===== config.mk =====
export PLATFORM = ihp-sg13g2
export DESIGN_NAME = add4_tester_flat
export DESIGN_NICKNAME = d
export VERILOG_FILES = /design/src/rtl/add4_tester_if.sv /design/src/rtl/add4_tester.sv /design/src/flat_wrapper.sv
export SDC_FILE = /design/constraint.sdc
export NUM_CORES = 1
export LEC_CHECK = 0
export BUFFER_PORTS_ARGS = -buffer_cell sg13g2_buf_2
export CORE_AREA = 22 22 118 121
export DETAILED_ROUTE_END_ITERATION = 8
export DIE_AREA = 0 0 140 143
export GPL_ROUTABILITY_DRIVEN = 0
export GPL_TIMING_DRIVEN = 0
export PLACE_DENSITY = 0.76
export SYNTH_ARGS = -nofsm -noshare
export SYNTH_HDL_FRONTEND = slang
export SYNTH_SLANG_ARGS = --single-unit

===== constraint.sdc =====
create_clock -name clk -period 3.5 [get_ports clk]
set_input_delay 0.175 -clock clk [delete_from_list [all_inputs] [get_ports clk]]
set_output_delay 0.175 -clock clk [all_outputs]
set_load 0.02 [all_outputs]

===== src/rtl/add4_tester_if.sv =====
`default_nettype none
`timescale 1ns/1ps
// ============================================================================
// Module      : add4_tester_if
// Description : Bundle of the signals between the 4-bit adder board tester
//               and its environment (operand pins, returned sum, run control
//               and sweep results).
// Revision    : 1.0 - initial release
// ============================================================================
interface add4_tester_if;
  logic       start;
  logic [3:0] a_out;
  logic [3:0] b_out;
  logic [4:0] sum_in;
  logic       busy;
  logic       done;
  logic       pass;
  logic [8:0] err_count;
  logic [7:0] first_fail;

  // Tester side: drives the operands and reports results.
  modport master (
    input  start, sum_in,
    output a_out, b_out, busy, done, pass, err_count, first_fail
  );

  // Environment side: adder board plus whoever issues start.
  modport slave (
    output start, sum_in,
    input  a_out, b_out, busy, done, pass, err_count, first_fail
  );
endinterface
`default_nettype wire


===== src/rtl/add4_tester.sv =====
`default_nettype none
`timescale 1ns/1ps
// ============================================================================
// Module      : add4_tester
// Description : Exhaustive sweep tester for an external 4-bit adder board.
//               Drives all 256 {b,a} operand pairs, waits SETTLE_CYCLES for
//               the board, compares the synchronized sum and records the
//               mismatch count and the first failing index.
// Revision    : 1.0 - initial release
// ============================================================================
module add4_tester #(
  parameter int SETTLE_CYCLES = 4
) (
  input  wire logic      clk,
  input  wire logic      resetn,
  add4_tester_if.master  bus
);

  localparam logic [7:0] SETTLE_LOAD = 8'(SETTLE_CYCLES);

  typedef enum logic [2:0] {
    ST_IDLE   = 3'd0,
    ST_DRIVE  = 3'd1,
    ST_SETTLE = 3'd2,
    ST_CHECK  = 3'd3,
    ST_DONE   = 3'd4
  } state_t;

  state_t     state_q, state_d;
  logic [7:0] idx_q, idx_d;
  logic [7:0] cnt_q, cnt_d;
  logic [3:0] a_q, a_d;
  logic [3:0] b_q, b_d;
  logic [8:0] err_q, err_d;
  logic [7:0] ff_q, ff_d;
  logic [4:0] sync1_q, sync2_q;
  logic [4:0] w_expected;

  // Two-flop synchronizer for the sum coming back from the board.
  always_ff @(posedge clk or negedge resetn) begin
    if (!resetn) begin
      sync1_q <= 5'd0;
      sync2_q <= 5'd0;
    end else begin
      sync1_q <= bus.sum_in;
      sync2_q <= sync1_q;
    end
  end

  // Sweep state registers; reset abandons any sweep in progress.
  always_ff @(posedge clk or negedge resetn) begin
    if (!resetn) begin
      state_q <= ST_IDLE;
      idx_q   <= 8'd0;
      cnt_q   <= 8'd0;
      a_q     <= 4'd0;
      b_q     <= 4'd0;
      err_q   <= 9'd0;
      ff_q    <= 8'd0;
    end else begin
      state_q <= state_d;
      idx_q   <= idx_d;
      cnt_q   <= cnt_d;
      a_q     <= a_d;
      b_q     <= b_d;
      err_q   <= err_d;
      ff_q    <= ff_d;
    end
  end

  // Zero-extended reference sum, so a carry out of bit 3 is kept.
  assign w_expected = {1'b0, a_q} + {1'b0, b_q};

  // Next-state and datapath updates of the sweep FSM.
  always_comb begin
    state_d = state_q;
    idx_d   = idx_q;
    cnt_d   = cnt_q;
    a_d     = a_q;
    b_d     = b_q;
    err_d   = err_q;
    ff_d    = ff_q;
    case (state_q)
      ST_IDLE, ST_DONE: begin
        if (bus.start) begin
          idx_d   = 8'd0;
          err_d   = 9'd0;
          ff_d    = 8'd0;
          state_d = ST_DRIVE;
        end
      end
      ST_DRIVE: begin
        a_d     = idx_q[3:0];
        b_d     = idx_q[7:4];
        cnt_d   = SETTLE_LOAD;
        state_d = ST_SETTLE;
      end
      ST_SETTLE: begin
        cnt_d = cnt_q - 8'd1;
        if (cnt_q == 8'd1) begin
          state_d = ST_CHECK;
        end
      end
      ST_CHECK: begin
        if (sync2_q != w_expected) begin
          // At most 256 vectors, so 9 bits saturate naturally; guard anyway.
          if (err_q != 9'd256) begin
            err_d = err_q + 9'd1;
          end
          if (err_q == 9'd0) begin
            ff_d = idx_q;
          end
        end
        if (idx_q == 8'd255) begin
          state_d = ST_DONE;
        end else begin
          idx_d   = idx_q + 8'd1;
          state_d = ST_DRIVE;
        end
      end
      default: begin
        state_d = ST_IDLE;
      end
    endcase
  end

  // Status flags decode straight from the state, so reset clears them at once.
  assign bus.busy       = (state_q == ST_DRIVE) || (state_q == ST_SETTLE) ||
                          (state_q == ST_CHECK);
  assign bus.done       = (state_q == ST_DONE);
  assign bus.pass       = (state_q == ST_DONE) && (err_q == 9'd0);
  assign bus.a_out      = a_q;
  assign bus.b_out      = b_q;
  assign bus.err_count  = err_q;
  assign bus.first_fail = ff_q;

endmodule
`default_nettype wire


===== src/flat_wrapper.sv =====
// flat-port wrapper written by rule: the top's interface ports become plain ports
module add4_tester_flat 
#(
  parameter int SETTLE_CYCLES = 4
)
  (clk, resetn, bus_start, bus_sum_in, bus_a_out, bus_b_out, bus_busy, bus_done, bus_pass, bus_err_count, bus_first_fail);
  add4_tester_if bus_i ();
  input  wire logic clk;
  input  wire logic resetn;
  input wire logic [$bits(bus_i.start)-1:0] bus_start;
  input wire logic [$bits(bus_i.sum_in)-1:0] bus_sum_in;
  output wire logic [$bits(bus_i.a_out)-1:0] bus_a_out;
  output wire logic [$bits(bus_i.b_out)-1:0] bus_b_out;
  output wire logic [$bits(bus_i.busy)-1:0] bus_busy;
  output wire logic [$bits(bus_i.done)-1:0] bus_done;
  output wire logic [$bits(bus_i.pass)-1:0] bus_pass;
  output wire logic [$bits(bus_i.err_count)-1:0] bus_err_count;
  output wire logic [$bits(bus_i.first_fail)-1:0] bus_first_fail;
  assign bus_i.start = bus_start;
  assign bus_i.sum_in = bus_sum_in;
  assign bus_a_out = bus_i.a_out;
  assign bus_b_out = bus_i.b_out;
  assign bus_busy = bus_i.busy;
  assign bus_done = bus_i.done;
  assign bus_pass = bus_i.pass;
  assign bus_err_count = bus_i.err_count;
  assign bus_first_fail = bus_i.first_fail;
  add4_tester #(.SETTLE_CYCLES(SETTLE_CYCLES)) u_core (.clk(clk), .resetn(resetn), .bus(bus_i));
endmodule

Word level (Yosys, flattened, before mapping)
Cells that the tools add are included.
- $add $sub $neg: 4
- reduce and logical (&&, ||, !) cells: 12
- bitwise gates (word level): 0
- muxes and demuxes: 15
- magnitude comparators: 0
- divide/modulo/power cells: 0
- $mul: 0
- shifts and indexed selects: 0
- equality and inequality tests: 14
- operators by type and width (cell ; count):
    $pmux 8 s2 ; 3
    $mux 8 ; 4
    $mux 9 ; 3
    $pmux 9 s2 ; 1
    $pmux 3 s4 ; 1
    $add 9x1->9 const B ; 1
    $logic_not 9->1 ; 1
    $mux 3 ; 3
    $ne 9x9->1 const B ; 1
    $add 8x1->8 const B ; 1
    $eq 8x1->1 const B ; 1
    $eq 8x8->1 const B ; 1
    $ne 2x1->1 const B ; 4
    $reduce_and 4->1 ; 2
    $sub 8x1->8 const B ; 1
    $eq 3x2->1 const B ; 2
    $add 4x4->5 ; 1
    $ne 5x5->1 ; 1
    $ne 2x2->1 const B ; 2
    $reduce_bool 2->1 ; 2
    $eq 3x1->1 const B ; 1
    $eq 3x3->1 const B ; 1
    $logic_not 3->1 ; 1
    $reduce_and 3->1 ; 1
    4 further kinds ; 5
- RAM bits: 0
- memories kept: 0
- bits in registers: 54
- ROM bits: 0
- bits in latches: 0
- input bits: 8

Depth between registers and ports, before layout
Gate-level depths: netlist of run 1.
- word-level depth: 4
- gate-level depth with buffers: 10

Worst setup path before layout of run 1
Ideal clock, no wire load.
- path type: register -> register
- start: register u_core.a_q[0], in the netlist u_core.bus.a_out[0]
- end: register u_core.ff_q[3], in the netlist u_core.bus.first_fail[3]
- data arrival time: 1370 ps
- path slack: 2007 ps
- clock period less this slack: 1493 ps
- setup time: 123 ps
- stages on the path, launching flop included: 11
- data required time: 3377 ps
- cell sequence: dfrbpq_1 a21o_1 a221oi_1 buf_2 or3_1 nand4_1 a221oi_1 buf_2 or2_2 buf_8 o21ai_1
- longest elaborated chain between the ends: 4
- ends and longest elaborated chain (element ; RTL line ; RTL):
    start, declared ; add4_tester.sv:32 ; logic [3:0] a_q, a_d;
    start signal, assigned ; add4_tester.sv:56 ; a_q <= 4'd0;
    start signal, assigned ; add4_tester.sv:64 ; a_q <= a_d;
    $add 4x4->5 ; add4_tester.sv:72 ; assign w_expected = {1'b0, a_q} + {1'b0, b_q};
    $ne 5x5->1 ; add4_tester.sv:105 ; if (sync2_q != w_expected) begin
    $ne 2x1->1 (no source line) ; - ;
    $reduce_and 4->1 (no source line) ; - ;
    end signal, assigned ; add4_tester.sv:59 ; ff_q <= 8'd0;
    end signal, assigned ; add4_tester.sv:67 ; ff_q <= ff_d;
    end, declared ; add4_tester.sv:35 ; logic [7:0] ff_q, ff_d;
Every way passes these cells.
A chain may end at the register's enable or synchronous reset.

Worst setup path after layout of run 1
- start: register u_core.state_q[1]
- end: register u_core.ff_q[0], in the netlist u_core.bus.first_fail[0]
- longest elaborated chain between the ends: 4
- elaborated cells on any way between the ends: 10
- those cells by class: 5 x eq/ne; 1 x mux; 4 x reduce/logical
- ends and longest elaborated chain (element ; RTL line ; RTL):
    start, declared ; add4_tester.sv:29 ; state_t state_q, state_d;
    start signal, assigned ; add4_tester.sv:61 ; state_q <= state_d;
    $eq 3x3->1 / $logic_not 3->1 (equally long branches) ; add4_tester.sv:83 ; case (state_q)
    $reduce_or 2->1 ; add4_tester.sv:83 ;
    $ne 2x2->1 (no source line) / $reduce_bool 2->1 (equally long branches) ; - ;
    $reduce_and 4->1 (no source line) ; - ;
Several ways; a longest one is shown, not always the timed one.

==> flow_summary.ini, run 1 <==
[detailed_routing]
wl_per_cell_um = 24.20
num_vias = 2274
dr.pass1.iters = 4
wl_metal4_um = 316
ant_nets = 0
routed_via_density = 6.247
wl_metal3_um = 3605
metal2_length_um = 4888
drt-initial-drc-count = 140
drcViolationCount = 0
wl_um = 8810

[floorplan]
initial_core_util = 0.5189
core_mm2 = 0.009388
die-area_mm2 = 0.02002
tap_cells = 0
dieHeight_um = 143
io_pins = 36
std_cell_rows = 26
die_x_um = 140

[sta]
finalHoldViolCount = 0
setup_tns_ns = 0
max_slew_margin = 0.8914
fin_skew_ns = 0.009136
fin_crit_sh = 0.6122
slew_viol_final = 0
drv_fanout = 0
hold-worst-slack_ns = 0.1050
rsz0062_at_grt = no
fin_crit_ns = 2.143
worst_slack_ns = 1.357
tightest_slew_ns = 0.2724
setup_viol = 0
max_freq_ghz = 0.4667

[grt]
grt_util_all_layers = 0.06158
first_global_vias = 2132
antenna_found_initial = 0
grt.overflow.total = 0
grt_first_pass_wirelength_um = 13740
grt_max_degree = 9

[worst_hold_path]
min-delay-path-class = primary input to flip-flop

[synth]
seq_area_frac_synth = 0.5430
syn_nets = 299
syn_avg_cell_area_um2 = 16.74
ys_seq_elements = 54
synth_cell_type_count = 30
synth_area_mm2 = 0.004872
synth-main-ff-cell = dfrbpq_1
syn_inst = 291
yosysWarnings = 1

[power_and_ir_drop]
p_sw_frac = 0.2845
vdd_drop_max_uv = 2667
seqPwrFrac = 0.567
p_comb_frac = 0.310
clkPwrFrac = 0.123
power.switching_uw = 529.0
powerDensity_mw_per_mm2 = 333.7
p_int_uw = 1330
p_leak_uw = 0.2642

[placed_design]
dpl.hpwl_um = 6718
dpl_cell_area_mm2 = 0.005349
portBuffers = 35
pre_cts_ws_ns = 1.369

[finish]
area_growth_pct = 14.38
nets = 372
drive_gt1_frac = 0.1566
fin_area_mm2 = 0.005572
layout_common_cells = 63 x o21ai_1, 54 x dfrbpq_1, 41 x buf_2
final_common_cell = o21ai_1
antennaDiodeCount = 0

[clock_tree]
clock_sinks = 54
cts_inserted_buffers = 9
clkTransAtPathRegs_ns = 0.05
clk_path_buf_depth = 2
root_buffer = buf_4
cts_resized = 0
clk_latency_ns = 0.24
cts_tree = built
cts_max_level = 3

[worst_setup_path]
crit_fanout = 8
setup.worst_path.class = flip-flop to flip-flop
critPathRequiredTime_ns = 3.60
cp.arrival_ns = 2.24
crit_path_end_kind = flip-flop
startpoint_type = flip-flop

[run_status]
outcome = complete, no violations

[job]
cap_violations = 0
logic make-up (layout without fill, tap and decap cells):
| group | Yosys count | after routing | synth area share |
|---|---|---|---|
| AO/OA/AOI/OAI | 88 | 88 | 0.1739 |
| XOR/XNOR | 11 | 11 | 0.03277 |
| buffers and inverters | 32 | 105 | 0.05326 |
| flip-flops | 54 | 54 | 0.5430 |
| multiplexers | 2 | 2 | 0.007449 |
| AND/OR/NAND/NOR | 104 | 104 | 0.1896 |
per-layer routing:
layer,track usage,up-vias,part of all wire
Metal4,0,0,0.036
Metal2,0.1726,1025,0.55
Metal5,0,-,0
Metal1,-,1190,-
Metal3,0.08597,59,0.41
critical path, stage by stage (launching register included):
cell and delay, ns:
dfrbpq_1 0.19, buf_8 0.07, buf_1 0.15, nor2b_2 0.16
nand2_2 0.08, buf_1 0.17, a221oi_1 0.12, nand4_1 0.24
a221oi_1 0.22, buf_2 0.19, buf_8 0.10, buf_1 0.16
o21ai_1 0.09, o21ai_1 0.05
cells in the mapped netlist, drive strengths merged (4+ instances only):
library cell / number / area, um2
nand2: 27 / 199.6
nand3b: 5 / 63.50
or3: 4 / 50.80
xnor2: 8 / 116.1
nor2: 24 / 177.8
and2: 7 / 63.50
nand3: 8 / 72.58
dfrbpq: 54 / 2645
o21ai: 63 / 571.5
a221oi: 5 / 72.58
buf: 14 / 161.5
nand2b: 10 / 90.72
a21oi: 14 / 127.0
a21o: 6 / 76.20
nor3: 5 / 45.36
inv: 18 / 97.98
path summary, 6_finish.rpt:
kind,startpoint,to,slack [ns],cells past startpoint
max in group asynchronous,resetn,u_core.state_q[1],2.88,3
hold / removal,bus_start,u_core.state_q[2],0.10,2
min in group asynchronous,resetn,u_core.bus.err_count[8],0.31,2
setup reg to reg,u_core.state_q[1],u_core.bus.first_fail[0],1.36,13
hold reg to reg,u_core.sync1_q[2],u_core.sync2_q[2],0.20,0
setup / recovery,u_core.state_q[1],u_core.bus.first_fail[0],1.36,13
stage by stage:
stage | instances | total power, uW | util
6_report | 364 | 1859 | 0.5935
5_1_grt | 364 | 1953 | 0.5935
4_1_cts | 359 | 1861 | 0.5848
3_5_place_dp | 348 | 1637 | 0.5698
3_3_place_gp | 326 | 1591 | 0.5528
2_1_floorplan | 291 | 1456 | -
state kept, by name (all words and copies together) (netlist names):
register,cells
u_core.sync1_q,5
u_core.state_q,3
u_core.bus.first_fail,8
u_core.bus.b_out,4
u_core.bus.err_count,9
u_core.bus.a_out,4
u_core.sync2_q,5
u_core.idx_q,8
u_core.cnt_q,8
area by class of cell:
| type | count | area [um2] |
|---|---|---|
| fill | 515 | 3816 |
| sequential | 54 | 2645 |
| multi-input combinational | 205 | 1967 |
| timing repair buffer | 62 | 558.8 |
| buffer | 14 | 161.5 |
| clock buffer | 9 | 130.6 |
| inverter | 18 | 97.98 |
| clock inverter | 2 | 10.89 |
repair_timing:
| item | in CTS | in global routing |
|---|---|---|
| setup buffers | 0 | 0 |
| endpoints found under the hold margin | 0 | 5 |
| hold buffers | 0 | 5 |
power groups by stage:
stage	clock network (uW)	registers, uW	logic, uW
after floorplan	0	1080	376
after global routing	255	1060	635
after global placement	0	1070	523
after CTS	233	1050	575
after detailed placement	0	1070	571
final	228	1050	577
(Power assumes the default switching activity.)
==> inputs of run 2 (changes only) <==
==> constraint.sdc (replaced) <==
create_clock -name clk -period 2.2 [get_ports clk]
set_input_delay 0.11 -clock clk [delete_from_list [all_inputs] [get_ports clk]]
set_output_delay 0.11 -clock clk [all_outputs]
set_load 0.02 [all_outputs]
==> run 2 against run 1 <==
Effect of this change: combinational power grew 61%; cell count grew 0.27%; critical endpoint unchanged; via count about the same; core utilization rose by 0.15 points; wire length about the same; largest cell class unchanged; count of clock-buffer cells in the layout unchanged; critical path depth increased by 1; first-iteration DRC count grew 9.3%; global-route usage about the same; total power is 59% higher; die area stayed put; design area up 0.26%.
==> flow_summary.ini, run 2 (synthesized netlist as in run 1, its figures left out) <==
[finish]
area_growth_pct = 14.67
antennaDiodeCount = 0
largest_reg_flops = 9
final_common_cell = o21ai_1
multi_input_area_mm2 = 0.001967
fill_cells = 513
fin_area_mm2 = 0.005587
layout_common_cells = 63 x o21ai_1, 54 x dfrbpq_1, 41 x buf_2
regArea_mm2 = 0.002645
nets = 373
drive_gt1_frac = 0.1589
fin_util = 0.5951

[sta]
fin_crit_ns = 2.065
hold-worst-slack_ns = 0.03991
max_freq_ghz = 0.4844
finalHoldViolCount = 0
fin_crit_sh = 0.9385
fin_skew_ns = 0.009422
tightest_slew_ns = 0.2737
max_slew_margin = 0.8908
drv_fanout = 0
worst_slack_ns = 0.1354
setup_viol = 0
slew_viol_final = 0

[detailed_routing]
drcViolationCount = 0
dr.pass1.iters = 4
metal2_length_um = 4938
wl_metal3_um = 3613
drt-initial-drc-count = 153
num_vias = 2273
ant_nets = 0
routed_via_density = 6.227
wl_metal4_um = 262
wl_um = 8814
wl_per_cell_um = 24.15

[power_and_ir_drop]
p_sw_frac = 0.2839
clkPwrFrac = 0.122
p_comb_frac = 0.313
power.switching_uw = 842.0
seqPwrFrac = 0.565
p_leak_uw = 0.2638
powerDensity_mw_per_mm2 = 530.8
p_total_uw = 2965
vdd_drop_max_uv = 4234
p_int_uw = 2123

[worst_hold_path]
min-delay-path-class = primary input to flip-flop

[worst_setup_path]
crit_fanout = 8
startpoint_type = flip-flop
crit_chain = buf_8, buf_1, nor2b_2, nand2_2, buf_1, a221oi_1, nand4_1, buf_2, a221oi_1, buf_4, buf_8, buf_1, o21ai_1, o21ai_1
rrSetupSlack_ns = 0.14
r2r-end = u_core.bus.first_fail[0]
setup.worst_path.class = flip-flop to flip-flop
cpPeakStageDelay_ns = 0.19
crit_path_end_kind = flip-flop
crit_start = u_core.state_q[1]
rr_worst_depth = 14
timing.rr.start = u_core.state_q[1]
critPathSlowestCell = dfrbpq_1
critPathRequiredTime_ns = 2.30
critPathCapture = u_core.bus.first_fail[0]
path_common_cell = buf_1
cp.arrival_ns = 2.16

[floorplan]
dieHeight_um = 143
io_pins = 36
std_cell_rows = 26
die_x_um = 140
die-area_mm2 = 0.02002
core_mm2 = 0.009388
initial_core_util = 0.5189
tap_cells = 0

[placed_design]
dpl.hpwl_um = 6718
pre_cts_ws_ns = 0.06903
portBuffers = 35
dpl_cell_area_mm2 = 0.005349

[grt]
grt_max_degree = 9
grt_util_all_layers = 0.06184
grt_first_pass_wirelength_um = 13800
antenna_found_initial = 0
first_global_vias = 2145
grt.overflow.total = 0

[clock_tree]
clk_latency_ns = 0.24
cts_tree = built
clkTransAtPathRegs_ns = 0.05
clock_sinks = 54
root_buffer = buf_4
cts_max_level = 3
cts_inserted_buffers = 9
clk_path_buf_depth = 2

[run_status]
outcome = complete, no violations

[job]
cap_violations = 0
run 2: worst max-delay path, delay by kind of cell, from the launching register on:
kind	cells	cell delay, ns
AND/OR/NAND/NOR	3	0.35
flip-flops	1	0.19
buffers and inverters	7	0.92
AO/OA/AOI/OAI	4	0.44
run 2: cell type report:
cell class | instances | share of cell area
Sequential cell | 54 | 0.4735
Multi-Input combinational cell | 205 | 0.3521
Timing Repair Buffer | 63 | 0.1017
Buffer | 14 | 0.02988
Clock buffer | 9 | 0.02338
Inverter | 18 | 0.01754
Clock inverter | 2 | 0.001949
run 2: stage by stage:
stage / TNS, ns / std cells
floorplan: 0 / 291
global placement: 0 / 326
detailed placement: 0 / 348
CTS: 0 / 364
global route: -0.0005917 / 365
finish: 0 / 365
run 2: timing repair:
action / in CTS / in global routing
hold buffers: 5 / 0
endpoints found under the hold margin: 5 / 0
setup endpoints to repair: 0 / 10
setup buffers: 0 / 1
gates resized for setup: 0 / 1
run 2: routing by layer:
layer / vias up / global-route usage / part of all wire
Metal1: 1190 / - / -
Metal2: 1031 / 0.1738 / 0.56
Metal3: 52 / 0.08597 / 0.41
Metal4: 0 / 0 / 0.030
Metal5: - / 0 / 0
run 2: worst min-delay path by stage:
| stage | start | endpoint | slack [ns] | depth (start not counted) |
|---|---|---|---|---|
| after floorplan | bus_sum_in[0] | u_core.sync1_q[0] | 0.14 | 0 |
| after global placement | u_core.sync1_q[0] | u_core.sync2_q[0] | 0.18 | 0 |
| after detailed placement | u_core.sync1_q[2] | u_core.sync2_q[2] | 0.18 | 0 |
| after CTS | bus_start | u_core.state_q[2] | 0.04 | 2 |
| after global routing | bus_start | u_core.state_q[2] | 0.03 | 2 |
| final | bus_start | u_core.state_q[2] | 0.04 | 2 |
run 2: power by group through the flow:
stage	Combinational, uW	Sequential [uW]	Clock, uW
global placement	832	1700	0
global route	1020	1690	405
floorplan	598	1720	0
CTS	919	1680	371
finish	927	1680	363
detailed placement	908	1700	0
==> inputs of run 3 (changes only) <==
--- a/config.mk
+++ b/config.mk
@@ -6,12 +6,14 @@
 export NUM_CORES = 1
 export LEC_CHECK = 0
 export BUFFER_PORTS_ARGS = -buffer_cell sg13g2_buf_2
-export CORE_AREA = 22 22 118 121
+export CELL_PAD_IN_SITES_DETAIL_PLACEMENT = 1
+export CELL_PAD_IN_SITES_GLOBAL_PLACEMENT = 1
+export CORE_AREA = 22 22 126 129
 export DETAILED_ROUTE_END_ITERATION = 8
-export DIE_AREA = 0 0 140 143
+export DIE_AREA = 0 0 148 151
 export GPL_ROUTABILITY_DRIVEN = 0
 export GPL_TIMING_DRIVEN = 0
-export PLACE_DENSITY = 0.76
+export PLACE_DENSITY_LB_ADDON = 0.1
 export SYNTH_ARGS = -nofsm -noshare
 export SYNTH_HDL_FRONTEND = slang
 export SYNTH_SLANG_ARGS = --single-unit
==> run 3 against run 2 <==
Effect of this change: non-clock buffer count stayed put; hold slack got worse by 0.016 ns; count of clock-buffer cells in the layout unchanged; critical endpoint unchanged; register-to-register slack improved by 0.02 ns; clock power about the same; highest routed layer unchanged.
==> flow_summary.ini, run 3 (synthesized netlist as in run 1, its figures left out) <==
[detailed_routing]
wl_metal3_um = 4327
dr.pass1.iters = 4
wl_per_cell_um = 26.52
num_vias = 2208
drt-initial-drc-count = 95
wl_metal4_um = 70
ant_nets = 0
metal2_length_um = 5283
wl_um = 9681
drcViolationCount = 0
routed_via_density = 6.049

[power_and_ir_drop]
p_leak_uw = 0.3310
vdd_drop_max_uv = 5505
powerDensity_mw_per_mm2 = 533.5

[sta]
fin_crit_sh = 0.9273
drv_fanout = 0
slew_viol_final = 0
fin_skew_ns = 0.007168
finalHoldViolCount = 0
rsz0062_at_grt = no
max_freq_ghz = 0.4902
setup_viol = 0
max_slew_margin = 0.9009
fin_crit_ns = 2.040
setup_tns_ns = 0
tightest_slew_ns = 0.2486

[worst_setup_path]
crit_fanout = 8
cp.arrival_ns = 2.16
r2r-end = u_core.bus.first_fail[0]
startpoint_type = flip-flop
rr_worst_depth = 14
crit_path_end_kind = flip-flop
critPathRequiredTime_ns = 2.32
rrSetupSlack_ns = 0.16
timing.rr.start = u_core.state_q[1]
path_common_cell = buf_2
crit_buf_inv = 7
crit_chain = buf_8, buf_1, nor2b_2, nand2_2, buf_2, a221oi_1, nand4_1, buf_2, a221oi_1, buf_2, buf_1, or2_2, buf_8, o21ai_1
crit_family = buffers and inverters
critPathSlowestCell = dfrbpq_1
setup.worst_path.class = flip-flop to flip-flop
cpPeakStageDelay_ns = 0.20

[floorplan]
initial_core_util = 0.4439
dieHeight_um = 151
die_x_um = 148
std_cell_rows = 28
die-area_mm2 = 0.02235
tap_cells = 0
core_mm2 = 0.01097
io_pins = 36

[finish]
finalNonFillerCells = 365
layout_common_cells = 63 x o21ai_1, 54 x dfrbpq_1, 44 x buf_2
largest_reg_flops = 9
nets = 373
area_growth_pct = 14.64
drive_gt1_frac = 0.1644
antennaDiodeCount = 0
final_common_cell = o21ai_1

[grt]
grt_util_all_layers = 0.06134
grt.overflow.total = 0
antenna_found_initial = 0
grt_max_degree = 9
grt_first_pass_wirelength_um = 15310
first_global_vias = 2371

[clock_tree]
clk_path_buf_depth = 2
cts_inserted_buffers = 9
clkTransAtPathRegs_ns = 0.05
root_buffer = buf_4
cts_tree = built
clock_sinks = 54
cts_max_level = 3
clk_latency_ns = 0.23

[placed_design]
portBuffers = 35
placedCellCount = 348
dpl.hpwl_um = 7348

[worst_hold_path]
hold_depth = 2
hold_end = u_core.state_q[2]
min-delay-start = bus_start
min-delay-path-class = primary input to flip-flop

[job]
cap_violations = 0

[run_status]
outcome = complete, no violations
run 3: cell types whose count changed in the layout (fill, tap and decap cells not counted):
cell and change:
buf_1 -2, buf_2 +3, buf_4 -1
run 3: final cells by class:
class                   count  area, um2
repair buffers             63      571.5
fillers                   755       5389
clock buffers               9      130.6
multi-input cells         205       1967
flip-flops and latches     54       2645
clock inverters             2      10.89
inverters                  18      97.98
plain buffers              14      161.5
run 3: what timing repair did:
item	in CTS	in global routing
setup buffers	0	1
setup endpoints to repair	0	12
resized for setup	0	2
hold endpoints to repair	5	0
hold buffers	5	0
run 3: how the worst max path moves through the flow:
stage	start	endpoint	cells after the start
2_1_floorplan	u_core.bus.a_out[0]	u_core.bus.first_fail[3]	10
3_3_place_gp	u_core.bus.a_out[0]	u_core.bus.first_fail[3]	10
3_5_place_dp	u_core.state_q[1]	u_core.bus.first_fail[0]	13
4_1_cts	u_core.state_q[1]	u_core.bus.first_fail[0]	13
5_1_grt	u_core.state_q[1]	u_core.bus.first_fail[0]	14
6_report	u_core.state_q[1]	u_core.bus.first_fail[0]	14
run 3: metal layers:
metal | vias up | GRT usage | part of all wire
Metal1 | 1189 | - | -
Metal2 | 1001 | 0.1556 | 0.55
Metal3 | 18 | 0.09757 | 0.45
Metal4 | 0 | 0 | 0.0072
Metal5 | - | 0 | 0
run 3: power breakdown:
| group | internal, uW | switching (uW) | total [uW] |
|---|---|---|---|
| sequential | 1570 | 100 | 1680 |
| combinational | 393 | 550 | 943 |
| clock | 154 | 207 | 361 |
| total | 2120 | 857 | 2980 |
run 3: worst reg2reg max path, delay by kind of cell (launching register included):
family,cells,stage delay [ns]
and+or+nand+nor,4,0.53
DFF,1,0.20
AOI/OAI and AO/OA,3,0.32
buffers and inverters,7,0.87
run 3: per-stage QoR:
stage | total power, uW | utilization | area, um2 | hold slack [ns] | worst slack (ns)
after floorplan | 2316 | - | 4872 | 0.1422 | 0.7069
after global placement | 2565 | 0.4729 | 5189 | 0.1859 | 0.4944
after detailed placement | 2631 | 0.4874 | 5349 | 0.1856 | 0.01912
after CTS | 2995 | 0.5078 | 5572 | 0.01286 | 0.001492
after global routing | 3153 | 0.5089 | 5585 | 0.007099 | 0.02291
final | 2980 | 0.5089 | 5585 | 0.02400 | 0.1599
